--- config.mk ---
export PLATFORM = ihp-sg13g2
export DESIGN_NAME = branch_predict_unit
export DESIGN_NICKNAME = d
export VERILOG_FILES = /design/src/rtl/mips_branch_pkg.sv /design/src/rtl/bht_2bit.sv /design/src/rtl/branch_predict_unit.sv
export SDC_FILE = /design/constraint.sdc
export NUM_CORES = 1
export LEC_CHECK = 0
export BUFFER_PORTS_ARGS = -buffer_cell sg13g2_buf_2
export CAP_MARGIN = 20
export CELL_PAD_IN_SITES_DETAIL_PLACEMENT = 1
export CELL_PAD_IN_SITES_GLOBAL_PLACEMENT = 2
export CORE_MARGIN = 20
export CORE_UTILIZATION = 32
export CTS_CLUSTER_SIZE = 6
export DETAILED_ROUTE_END_ITERATION = 16
export PLACE_DENSITY = 0.94
export SETUP_SLACK_MARGIN = 0.2
export SYNTH_ARGS = -nofsm -noshare
export SYNTH_HDL_FRONTEND = slang
export SYNTH_SLANG_ARGS = --single-unit
--- constraint.sdc ---
create_clock -name clk -period 4.77 [get_ports clk]
set_clock_uncertainty 0.1 [all_clocks]
set_input_delay 0 -clock clk [delete_from_list [all_inputs] [get_ports clk]]
set_output_delay 0 -clock clk [all_outputs]
set_load 0.02 [all_outputs]
--- src/rtl/mips_branch_pkg.sv ---
// Shared definitions for MIPS branch resolution and prediction: op encodings,
// 2-bit counter states and the saturating counter update.
package mips_branch_pkg;

    typedef enum logic [2:0] {
        BR_NONE = 3'd0,
        BR_BEQ  = 3'd1,
        BR_BNE  = 3'd2,
        BR_BLEZ = 3'd3,
        BR_BGTZ = 3'd4,
        BR_BLTZ = 3'd5,
        BR_BGEZ = 3'd6,
        BR_RSVD = 3'd7
    } br_op_e;

    localparam logic [1:0] SNT = 2'd0;
    localparam logic [1:0] WNT = 2'd1;
    localparam logic [1:0] WT  = 2'd2;
    localparam logic [1:0] ST  = 2'd3;

    function automatic logic [1:0] satNext(input logic [1:0] ctr, input logic taken);
        logic [1:0] nxt;
        nxt = ctr;
        if (taken) begin
            if (ctr != ST) nxt = ctr + 2'd1;
        end else begin
            if (ctr != SNT) nxt = ctr - 2'd1;
        end
        return nxt;
    endfunction

endpackage

--- src/rtl/bht_2bit.sv ---
// Branch history table of 2-bit saturating counters with a combinational read
// port and a single synchronous update port.
module bht_2bit
    import mips_branch_pkg::*;
#(
    parameter int         ENTRIES  = 16,
    parameter int         IDX_BITS = $clog2(ENTRIES),
    parameter logic [1:0] CNT_INIT = WNT
) (
    input  logic                clk_i,
    input  logic                rst_i,
    input  logic [IDX_BITS-1:0] rdIdx_i,
    output logic                rdTaken_o,
    input  logic                updEn_i,
    input  logic [IDX_BITS-1:0] updIdx_i,
    input  logic                updTaken_i
);

    logic [1:0] ctr_q [ENTRIES];
    logic [1:0] ctr_d [ENTRIES];

    // Read straight from the registered array, so a same-cycle update is not bypassed.
    assign rdTaken_o = ctr_q[rdIdx_i][1];

    always_comb begin
        ctr_d = ctr_q;
        if (updEn_i) begin
            ctr_d[updIdx_i] = satNext(ctr_q[updIdx_i], updTaken_i);
        end
    end

    always_ff @(posedge clk_i or posedge rst_i) begin
        if (rst_i) begin
            for (int i = 0; i < ENTRIES; i++) begin
                ctr_q[i] <= CNT_INIT;
            end
        end else begin
            ctr_q <= ctr_d;
        end
    end

endmodule

--- src/rtl/branch_predict_unit.sv ---
// EX-stage branch resolution, mispredict/redirect generation, BHT training and
// saturating branch statistics; fetch-side prediction comes from bht_2bit.
module branch_predict_unit
    import mips_branch_pkg::*;
#(
    parameter int         DATA_WIDTH  = 32,
    parameter int         PC_WIDTH    = 32,
    parameter int         BHT_ENTRIES = 16,
    parameter logic [1:0] CNT_INIT    = 2'b01,
    parameter int         STAT_WIDTH  = 16
) (
    input  logic                  clk,
    input  logic                  reset,
    input  logic [PC_WIDTH-1:0]   if_pc,
    output logic                  if_predict_taken,
    input  logic                  ex_valid,
    input  logic                  ex_stall,
    input  logic [2:0]            ex_branch_op,
    input  logic [DATA_WIDTH-1:0] ex_rs_data,
    input  logic [DATA_WIDTH-1:0] ex_rt_data,
    input  logic [PC_WIDTH-1:0]   ex_pc,
    input  logic [PC_WIDTH-1:0]   ex_pc_plus4,
    input  logic [PC_WIDTH-1:0]   ex_target,
    input  logic                  ex_pred_taken,
    output logic                  ex_taken,
    output logic                  mispredict,
    output logic [PC_WIDTH-1:0]   redirect_pc,
    output logic [STAT_WIDTH-1:0] branch_count,
    output logic [STAT_WIDTH-1:0] mispredict_count
);

    localparam int IDX_BITS = $clog2(BHT_ENTRIES);

    logic                  isBranch;
    logic                  cond;
    logic                  rsNeg;
    logic                  rsZero;
    logic                  updEn;
    logic                  unusedPcBits;
    logic [STAT_WIDTH-1:0] branchCnt_q, branchCnt_d;
    logic [STAT_WIDTH-1:0] mispCnt_q, mispCnt_d;

    assign rsNeg  = ex_rs_data[DATA_WIDTH-1];
    assign rsZero = (ex_rs_data == '0);

    // Signed compares against zero reduce to sign bit and zero detect.
    always_comb begin
        cond     = 1'b0;
        isBranch = 1'b0;
        case (br_op_e'(ex_branch_op))
            BR_BEQ:  begin isBranch = 1'b1; cond = (ex_rs_data == ex_rt_data); end
            BR_BNE:  begin isBranch = 1'b1; cond = (ex_rs_data != ex_rt_data); end
            BR_BLEZ: begin isBranch = 1'b1; cond = rsNeg | rsZero;             end
            BR_BGTZ: begin isBranch = 1'b1; cond = ~rsNeg & ~rsZero;           end
            BR_BLTZ: begin isBranch = 1'b1; cond = rsNeg;                      end
            BR_BGEZ: begin isBranch = 1'b1; cond = ~rsNeg;                     end
            default: begin isBranch = 1'b0; cond = 1'b0;                       end
        endcase
        isBranch = isBranch & ex_valid;
    end

    assign ex_taken    = isBranch & cond;
    assign mispredict  = isBranch & (ex_taken != ex_pred_taken);
    assign redirect_pc = ex_taken ? ex_target : ex_pc_plus4;
    assign updEn       = isBranch & ~ex_stall;

    assign unusedPcBits = ^{if_pc, ex_pc};

    bht_2bit #(
        .ENTRIES  (BHT_ENTRIES),
        .IDX_BITS (IDX_BITS),
        .CNT_INIT (CNT_INIT)
    ) uBht (
        .clk_i      (clk),
        .rst_i      (reset),
        .rdIdx_i    (if_pc[IDX_BITS+1:2]),
        .rdTaken_o  (if_predict_taken),
        .updEn_i    (updEn),
        .updIdx_i   (ex_pc[IDX_BITS+1:2]),
        .updTaken_i (ex_taken)
    );

    // Statistics hold at all-ones rather than wrapping.
    always_comb begin
        branchCnt_d = branchCnt_q;
        mispCnt_d   = mispCnt_q;
        if (updEn) begin
            if (~&branchCnt_q) branchCnt_d = branchCnt_q + STAT_WIDTH'(1);
            if (mispredict && ~&mispCnt_q) mispCnt_d = mispCnt_q + STAT_WIDTH'(1);
        end
    end

    always_ff @(posedge clk or posedge reset) begin
        if (reset) begin
            branchCnt_q <= '0;
            mispCnt_q   <= '0;
        end else begin
            branchCnt_q <= branchCnt_d;
            mispCnt_q   <= mispCnt_d;
        end
    end

    assign branch_count     = branchCnt_q;
    assign mispredict_count = mispCnt_q;

endmodule
==> results.yml, run 1 <==
critical_path:
  critPathCaptureType: "flip-flop"
  flop2flop_setup_slack_ns: 2.85
  r2r_start: "mispredict_count[0]$_DFFE_PP0P_"
  sum_of_buffers_and_inverters_on_the_critical_path: 5
  worst_ep_arrival_ns: 2.14
  cp-start-kind: "input pin"
  required_ns: 4.84
  cp_slowest_stage_delay_ns: 0.62
  cell_by_cell_trace_of_the_critical_path: "dlygate4sd3_1 > buf_2 > inv_1 > nor4_1 > buf_1 > buf_1 > and3_1 > nand3_1 > mux2_1 > xnor2_1"
  ff2ff_path_depth: 8
  critical-path-slowest-cell: "nor4_1"
  critical_path.max_fanout: 8
  critPathMostFrequentCell: "buf_1"
  r2r_end: "mispredict_count[2]$_DFFE_PP0P_"
  path_class: "input pin to flip-flop"
  worst_path_dominant_cell_family: "buffers and inverters"
clock_network:
  number_of_buffers_added_by_the_clock_tree_synthesis_step: 17
  clock_sinks: 64
  number_of_levels_the_h_tree_was_split_into: 4
  clk_root_buffer_cell: "buf_8"
  cts-hold-fix-buffers: 3
  cts_tree: "done"
  cts_post_setup_buffers_inserted: 0
  clk_path_buf_depth: 2
  clk-insertion-delay-late_ns: 0.30
  clk_pin_slew_ns: 0.03
  ctsResizeCount: 0
die:
  start_util: 0.327
  number_of_tap_cells_inserted: 0
  placement_rows: 42
  floorplan.io_pins: 267
  die_area_um2: 40800
  fp.dieH_um: 202
  dieWidth_um: 202
  core_area_um2: 25700
detailed_routing:
  ant_nets: 0
  num_vias: 4413
  drtPass1Iterations: 4
  wl_metal4_um: 454
  drc_errors: 0
  drtIter0Drc: 157
  routed_wl_um: 24300
  post_drt_wl_per_cell_um: 33.8
  detail_route.wirelength.metal2_um: 13000
  detail_route.vias_per_cell: 6.14
  metal3_length_um: 10800
pwr:
  leakage_nw: 932
  pwr_density_cell_nw_per_um2: 185
  power.total_mw: 2.00
  vdd_ir_drop_max_v: 0.00245
synthesis:
  post_synthesis_cell_area_um2: 8400
  synth-seq-cells: 64
  yosys_most_used_dff: "dfrbpq_1"
  synth-warning-count: 1
  syn-mean-instance-area_um2: 17.3
  yosysUniqueCellTypes: 36
  mappedNetlistNets: 686
  syn-instance-count: 486
  sequential_element_share_of_the_synthesized_area: 0.373
placement:
  finalWeightedCongestion: 0.664
  placement.io_buffers: 210
  post-place-cells: 699
  place.detailed.hpwl_um: 20500
  detailed_place.area_um2: 10000
  place_worst_setup_slack_ns: 2.67
timing:
  finalWorstPathRequiredPeriod_ns: 2.07
  max_fanout_violation_count: 1
  timing.setup.tns_ns: 0
  worst-slew-pin-transition_ns: 0.738
  final.period_utilization: 0.434
  grt_setup_unrepaired: "false"
  fin_hold_ws_ns: -0.00319
  layout_setup_ws_ns: 2.70
  timing.final.hold_violations: 1
  final-setup-viol-count: 0
  maxSlewViolCount: 0
  max_clock_freq_mhz: 483
  worst_slew_margin_rel: 0.706
global_routing:
  wire_length_of_the_first_global_routing_pass_um: 36200
  via_count_of_the_first_global_routing_pass: 4734
  grt_max_degree: 17
  grt_antenna_before_repair: 0
  grt.total_usage: 0.0785
  grt_remaining_overflow: 0
outcome:
  status: "finished with violations"
  failed_checks: "hold timing, fanout limit"
finish:
  area_overhead_of_the_layout_relative_to_synthesis_pct: 28.6
  finish.cell_count_without_fillers: 719
  finalCoreUtilization: 0.421
  finalNetCount: 921
  final_layout_size_suffix_gt1_frac: 0.331
  antenna_cells_inserted: 0
  final_cell_area_um2: 10800
hold_path:
  hold_path_end: "mispredict_count[13]$_DFFE_PP0P_"
  min_path_type: "input pin to flip-flop"
  worstHoldStart: "ex_stall"
  hold_path_depth: 4
run:
  max_cap_violations: 0
[flip-flops by register name, indices dropped and copies added, names as in the netlist]
signal            cells
mispredict_count     16
uBht.ctr_q           32
branch_count         16
[cell usage in the layout (no fill, tap or decap), drive strengths merged]
| cell | synthesis | layout |
|---|---|---|
| nor3 | 6 | 6 |
| or4 | 2 | 2 |
| a21o | 1 | 1 |
| xnor2 | 18 | 18 |
| mux4 | 15 | 15 |
| o21ai | 8 | 8 |
| inv | 38 | 38 |
| nand3 | 26 | 26 |
| or2 | 1 | 1 |
| dlygate4sd3 | 0 | 3 |
| mux2 | 50 | 50 |
| nor2 | 42 | 42 |
| nand2b | 6 | 6 |
| dfrbpq | 64 | 64 |
| and4 | 6 | 6 |
| a21oi | 8 | 8 |
| and3 | 7 | 7 |
| nor2b | 7 | 7 |
| xor2 | 40 | 40 |
| nand4 | 18 | 18 |
| nand2 | 29 | 29 |
| nor4 | 25 | 25 |
| a22oi | 27 | 27 |
| and2 | 9 | 9 |
| buf | 33 | 263 |
[cell type report]
cell class	count	area [um2]
multi-input combinational	351	4500
clock buffer	17	749
fill	1821	14900
sequential	64	3140
timing repair buffer	249	2220
inverter	38	212
[power by group]
group	internal (mW)	total (mW)	switching, mW
combinational	0.186	0.384	0.197
sequential	0.858	0.922	0.0645
clock	0.501	0.695	0.193
total	1.54	2.00	0.455
[layer usage]
| metal | GRT usage | vias to the layer above | share of wire |
|---|---|---|---|
| Metal1 | - | 2254 | - |
| Metal2 | 0.197 | 2095 | 0.54 |
| Metal3 | 0.124 | 64 | 0.45 |
| Metal4 | 0.000753 | 0 | 0.019 |
| Metal5 | 0 | - | 0 |
[cell families after synthesis]
| logic type | after synthesis | synth area share |
|---|---|---|
| and+or+nand+nor | 184 | 0.204 |
| buffers and inverters | 71 | 0.0918 |
| muxes | 65 | 0.176 |
| DFF | 64 | 0.373 |
| xor gates and xnor gates | 58 | 0.100 |
| AOI/OAI and AO/OA | 44 | 0.0549 |
[worst max path at each step]
stage / from / end / slack [ns] / depth (start not counted)
after global routing: ex_valid / mispredict_count[7]$_DFFE_PP0P_ / 2.46 / 10
after CTS: ex_valid / mispredict_count[7]$_DFFE_PP0P_ / 2.65 / 10
after floorplan: mispredict_count[0]$_DFFE_PP0P_ / mispredict_count[12]$_DFFE_PP0P_ / 3.07 / 11
after global placement: ex_rs_data[1] / mispredict_count[14]$_DFFE_PP0P_ / 2.67 / 10
final: ex_valid / mispredict_count[7]$_DFFE_PP0P_ / 2.70 / 10
after detailed placement: ex_rs_data[1] / mispredict_count[14]$_DFFE_PP0P_ / 2.67 / 10
[synthesized netlist by cell type (2+ instances only)]
master    number  area share
buf_8         10       0.028
xor2_1        40       0.069
o21ai_1        8      0.0086
and3_2         2      0.0030
buf_16         2       0.011
and2_1         9      0.0097
buf_1          7      0.0060
nand2b_1       6      0.0065
xnor2_1       18       0.031
buf_4         10       0.017
nor2_2         2      0.0026
nand3_1       26       0.028
nand2_1       28       0.024
inv_1         37       0.024
a21oi_2        2      0.0035
nor2b_1        6      0.0065
a21oi_1        6      0.0065
dfrbpq_1      64        0.37
nor4_1        24       0.031
a22oi_1       27       0.035
nand4_1       18       0.023
buf_2          4      0.0043
mux2_1        50        0.11
and4_1         5      0.0086
nor2_1        40       0.035
and3_1         5      0.0076
nor3_1         6      0.0065
mux4_1        15       0.068
or4_1          2      0.0035
[worst reg2reg max path: stages (launching register included)]
cell	delay, ns
dfrbpq_1	0.24
and3_2	0.21
and4_1	0.24
and3_2	0.22
nand4_1	0.28
buf_1	0.21
nand4_1	0.08
mux2_1	0.11
xnor2_1	0.09
(Power assumes the default switching activity.)
==> run 2: changes to the inputs <==
- CORE_UTILIZATION: 32 -> 29
- PLACE_DENSITY: 0.94 -> 0.87
- clock period: 4.77 -> 1.95 ns (I/O delays scaled with it)
==> run 2 against run 1 <==
The run ends with fanout limit unresolved. Critical path depth fell by 2. Core utilization fell by 3.2 points. Final area grew 1.8%. Worst setup slack got worse by 2.4 ns. Via count is 3.5% lower. Register-to-register slack lost 2.6 ns. Combinational power is 150% higher. Largest power group unchanged. Sequential share of layout area is 0.49 points lower. Routed wire length fell by 5.1%. Final cell count increased by 2.4%.
==> results.yml, run 2 (same netlist as run 1, synthesis figures left out) <==
finish:
  finish.cell_count_without_fillers: 736
  final_cell_area_um2: 11000
  final_layout_size_suffix_gt1_frac: 0.342
  antenna_cells_inserted: 0
  flip_flop_count_of_the_largest_register_after_layout: 32
  final_cell_mix: "buf_2, dfrbpq_1, mux2_1, buf_1"
  mostFrequentLayoutCell: "buf_2"
  area_overhead_of_the_layout_relative_to_synthesis_pct: 30.9
  filler_cell_count: 1981
  finalNetCount: 938
  registers.top_by_ff_count: "uBht.ctr_q"
  finalCoreUtilization: 0.389
critical_path:
  flop2flop_setup_slack_ns: 0.26
  cp_slowest_stage_delay_ns: 0.25
  cp-start-kind: "flip-flop"
  critical_path.max_fanout: 6
  r2r_start: "mispredict_count[4]$_DFFE_PP0P_"
  sum_of_buffers_and_inverters_on_the_critical_path: 1
  required_ns: 2.03
  worst_ep_arrival_ns: 1.77
  worst_path_dominant_cell_family: "simple AND/OR/NAND/NOR gates"
  critPathCaptureType: "flip-flop"
  ff2ff_path_depth: 8
  critical_path_depth: 8
  path_class: "flip-flop to flip-flop"
  r2r_end: "mispredict_count[4]$_DFFE_PP0P_"
  cell_by_cell_trace_of_the_critical_path: "and3_1 > and4_2 > and3_2 > buf_1 > and4_1 > nor4_1 > mux2_1 > xor2_1"
  critical-path-slowest-cell: "and4_1"
outcome:
  failed_checks: "fanout limit"
  status: "finished with violations"
clock_network:
  cts_tree: "done"
  clk_path_buf_depth: 2
  number_of_levels_the_h_tree_was_split_into: 4
  clk_pin_slew_ns: 0.03
  clk-insertion-delay-late_ns: 0.30
  clock_sinks: 64
  number_of_buffers_added_by_the_clock_tree_synthesis_step: 17
  clk_root_buffer_cell: "buf_8"
timing:
  final.period_utilization: 0.867
  fin_hold_ws_ns: 0.0562
  finalWorstPathRequiredPeriod_ns: 1.69
  worst_slew_margin_rel: 0.839
  final-setup-viol-count: 0
  maxSlewViolCount: 0
  timing.setup.tns_ns: 0
  max_fanout_violation_count: 1
  layout_setup_ws_ns: 0.259
  grt_setup_unrepaired: "true"
  max_clock_freq_mhz: 591
  worst-slew-pin-transition_ns: 0.405
  timing.final.hold_violations: 0
pwr:
  seq_power_share: 0.459
  power.total_mw: 4.88
  sw_frac_of_total: 0.222
  power.internal_mw: 3.79
  vdd_ir_drop_max_v: 0.00780
  power.net_switching_mw: 1.08
  pwr_density_cell_nw_per_um2: 444
  p_clk_frac: 0.347
  pwr-share-comb: 0.194
  leakage_nw: 1090
global_routing:
  grt_remaining_overflow: 0
  via_count_of_the_first_global_routing_pass: 4589
  grt_antenna_before_repair: 0
  wire_length_of_the_first_global_routing_pass_um: 33800
  grt.total_usage: 0.0688
  grt_max_degree: 17
detailed_routing:
  post_drt_wl_per_cell_um: 31.4
  num_vias: 4258
  detail_route.wirelength.metal2_um: 13300
  drtIter0Drc: 141
  wl_metal4_um: 224
  detail_route.vias_per_cell: 5.79
  routed_wl_um: 23100
  drc_errors: 0
  ant_nets: 0
  metal3_length_um: 9610
  drtPass1Iterations: 4
die:
  die_area_um2: 44200
  placement_rows: 44
  start_util: 0.297
  dieWidth_um: 210
  floorplan.io_pins: 267
  core_area_um2: 28300
  fp.dieH_um: 210
  number_of_tap_cells_inserted: 0
placement:
  place.detailed.hpwl_um: 19400
  post-place-cells: 709
  finalWeightedCongestion: 0.596
  place_worst_setup_slack_ns: 0.0871
  placement.io_buffers: 210
  detailed_place.area_um2: 10100
hold_path:
  min_path_type: "input pin to flip-flop"
  worstHoldStart: "ex_pc[4]"
  hold_path_depth: 4
  hold_path_end: "uBht.ctr_q[3]$_DFFE_PP0P_"
run:
  max_cap_violations: 0
==> run 2: cell types whose count changed in the layout (fill, tap and decap cells not counted), sizes merged <==
cell	delta
buf	+17
==> run 2: worst reg2reg max path, stage by stage (launching register included) <==
cell      delay (ns)
dfrbpq_1        0.22
and3_1          0.16
and4_2          0.23
and3_2          0.18
buf_1           0.10
and4_1          0.25
nor4_1          0.07
mux2_1          0.16
xor2_1          0.10
==> run 2: layout make-up <==
type / count / area (um2) / share of cell area
multi-input cells: 351 / 4530 / 0.412
flip-flops and latches: 64 / 3140 / 0.285
repair buffers: 266 / 2370 / 0.215
clock buffers: 17 / 749 / 0.0681
inverters: 38 / 212 / 0.0193
==> run 2: routing by layer <==
| metal | share of wire | vias up | global-route usage |
|---|---|---|---|
| Metal1 | - | 2290 | - |
| Metal5 | 0 | - | 0 |
| Metal4 | 0.0097 | 0 | 0 |
| Metal2 | 0.57 | 1936 | 0.181 |
| Metal3 | 0.42 | 32 | 0.103 |
==> run 2: power by group through the flow <==
stage | Sequential, mW | Clock (mW) | Combinational, mW
after global routing | 2.27 | 1.78 | 1.04
after detailed placement | 2.25 | 0 | 0.942
after CTS | 2.24 | 1.72 | 0.958
after floorplan | 2.27 | 0 | 0.585
after global placement | 2.24 | 0 | 0.922
final | 2.24 | 1.69 | 0.948
==> run 2: timing repair <==
action	CTS	global route
resized for setup	3	5
hold buffers	3	0
pin swaps	2	1
setup buffers	3	4
endpoints found under the setup margin	35	33
endpoints found under the hold margin	10	0
==> run 2: how the worst max path moves through the flow <==
stage | startpoint | slack [ns] | to
after floorplan | mispredict_count[0]$_DFFE_PP0P_ | 0.25 | mispredict_count[12]$_DFFE_PP0P_
after global placement | ex_rs_data[10] | 0.12 | redirect_pc[5]
after detailed placement | ex_rs_data[10] | 0.09 | redirect_pc[10]
after CTS | mispredict_count[1]$_DFFE_PP0P_ | 0.24 | mispredict_count[3]$_DFFE_PP0P_
after global routing | mispredict_count[1]$_DFFE_PP0P_ | 0.17 | mispredict_count[4]$_DFFE_PP0P_
final | mispredict_count[4]$_DFFE_PP0P_ | 0.26 | mispredict_count[4]$_DFFE_PP0P_
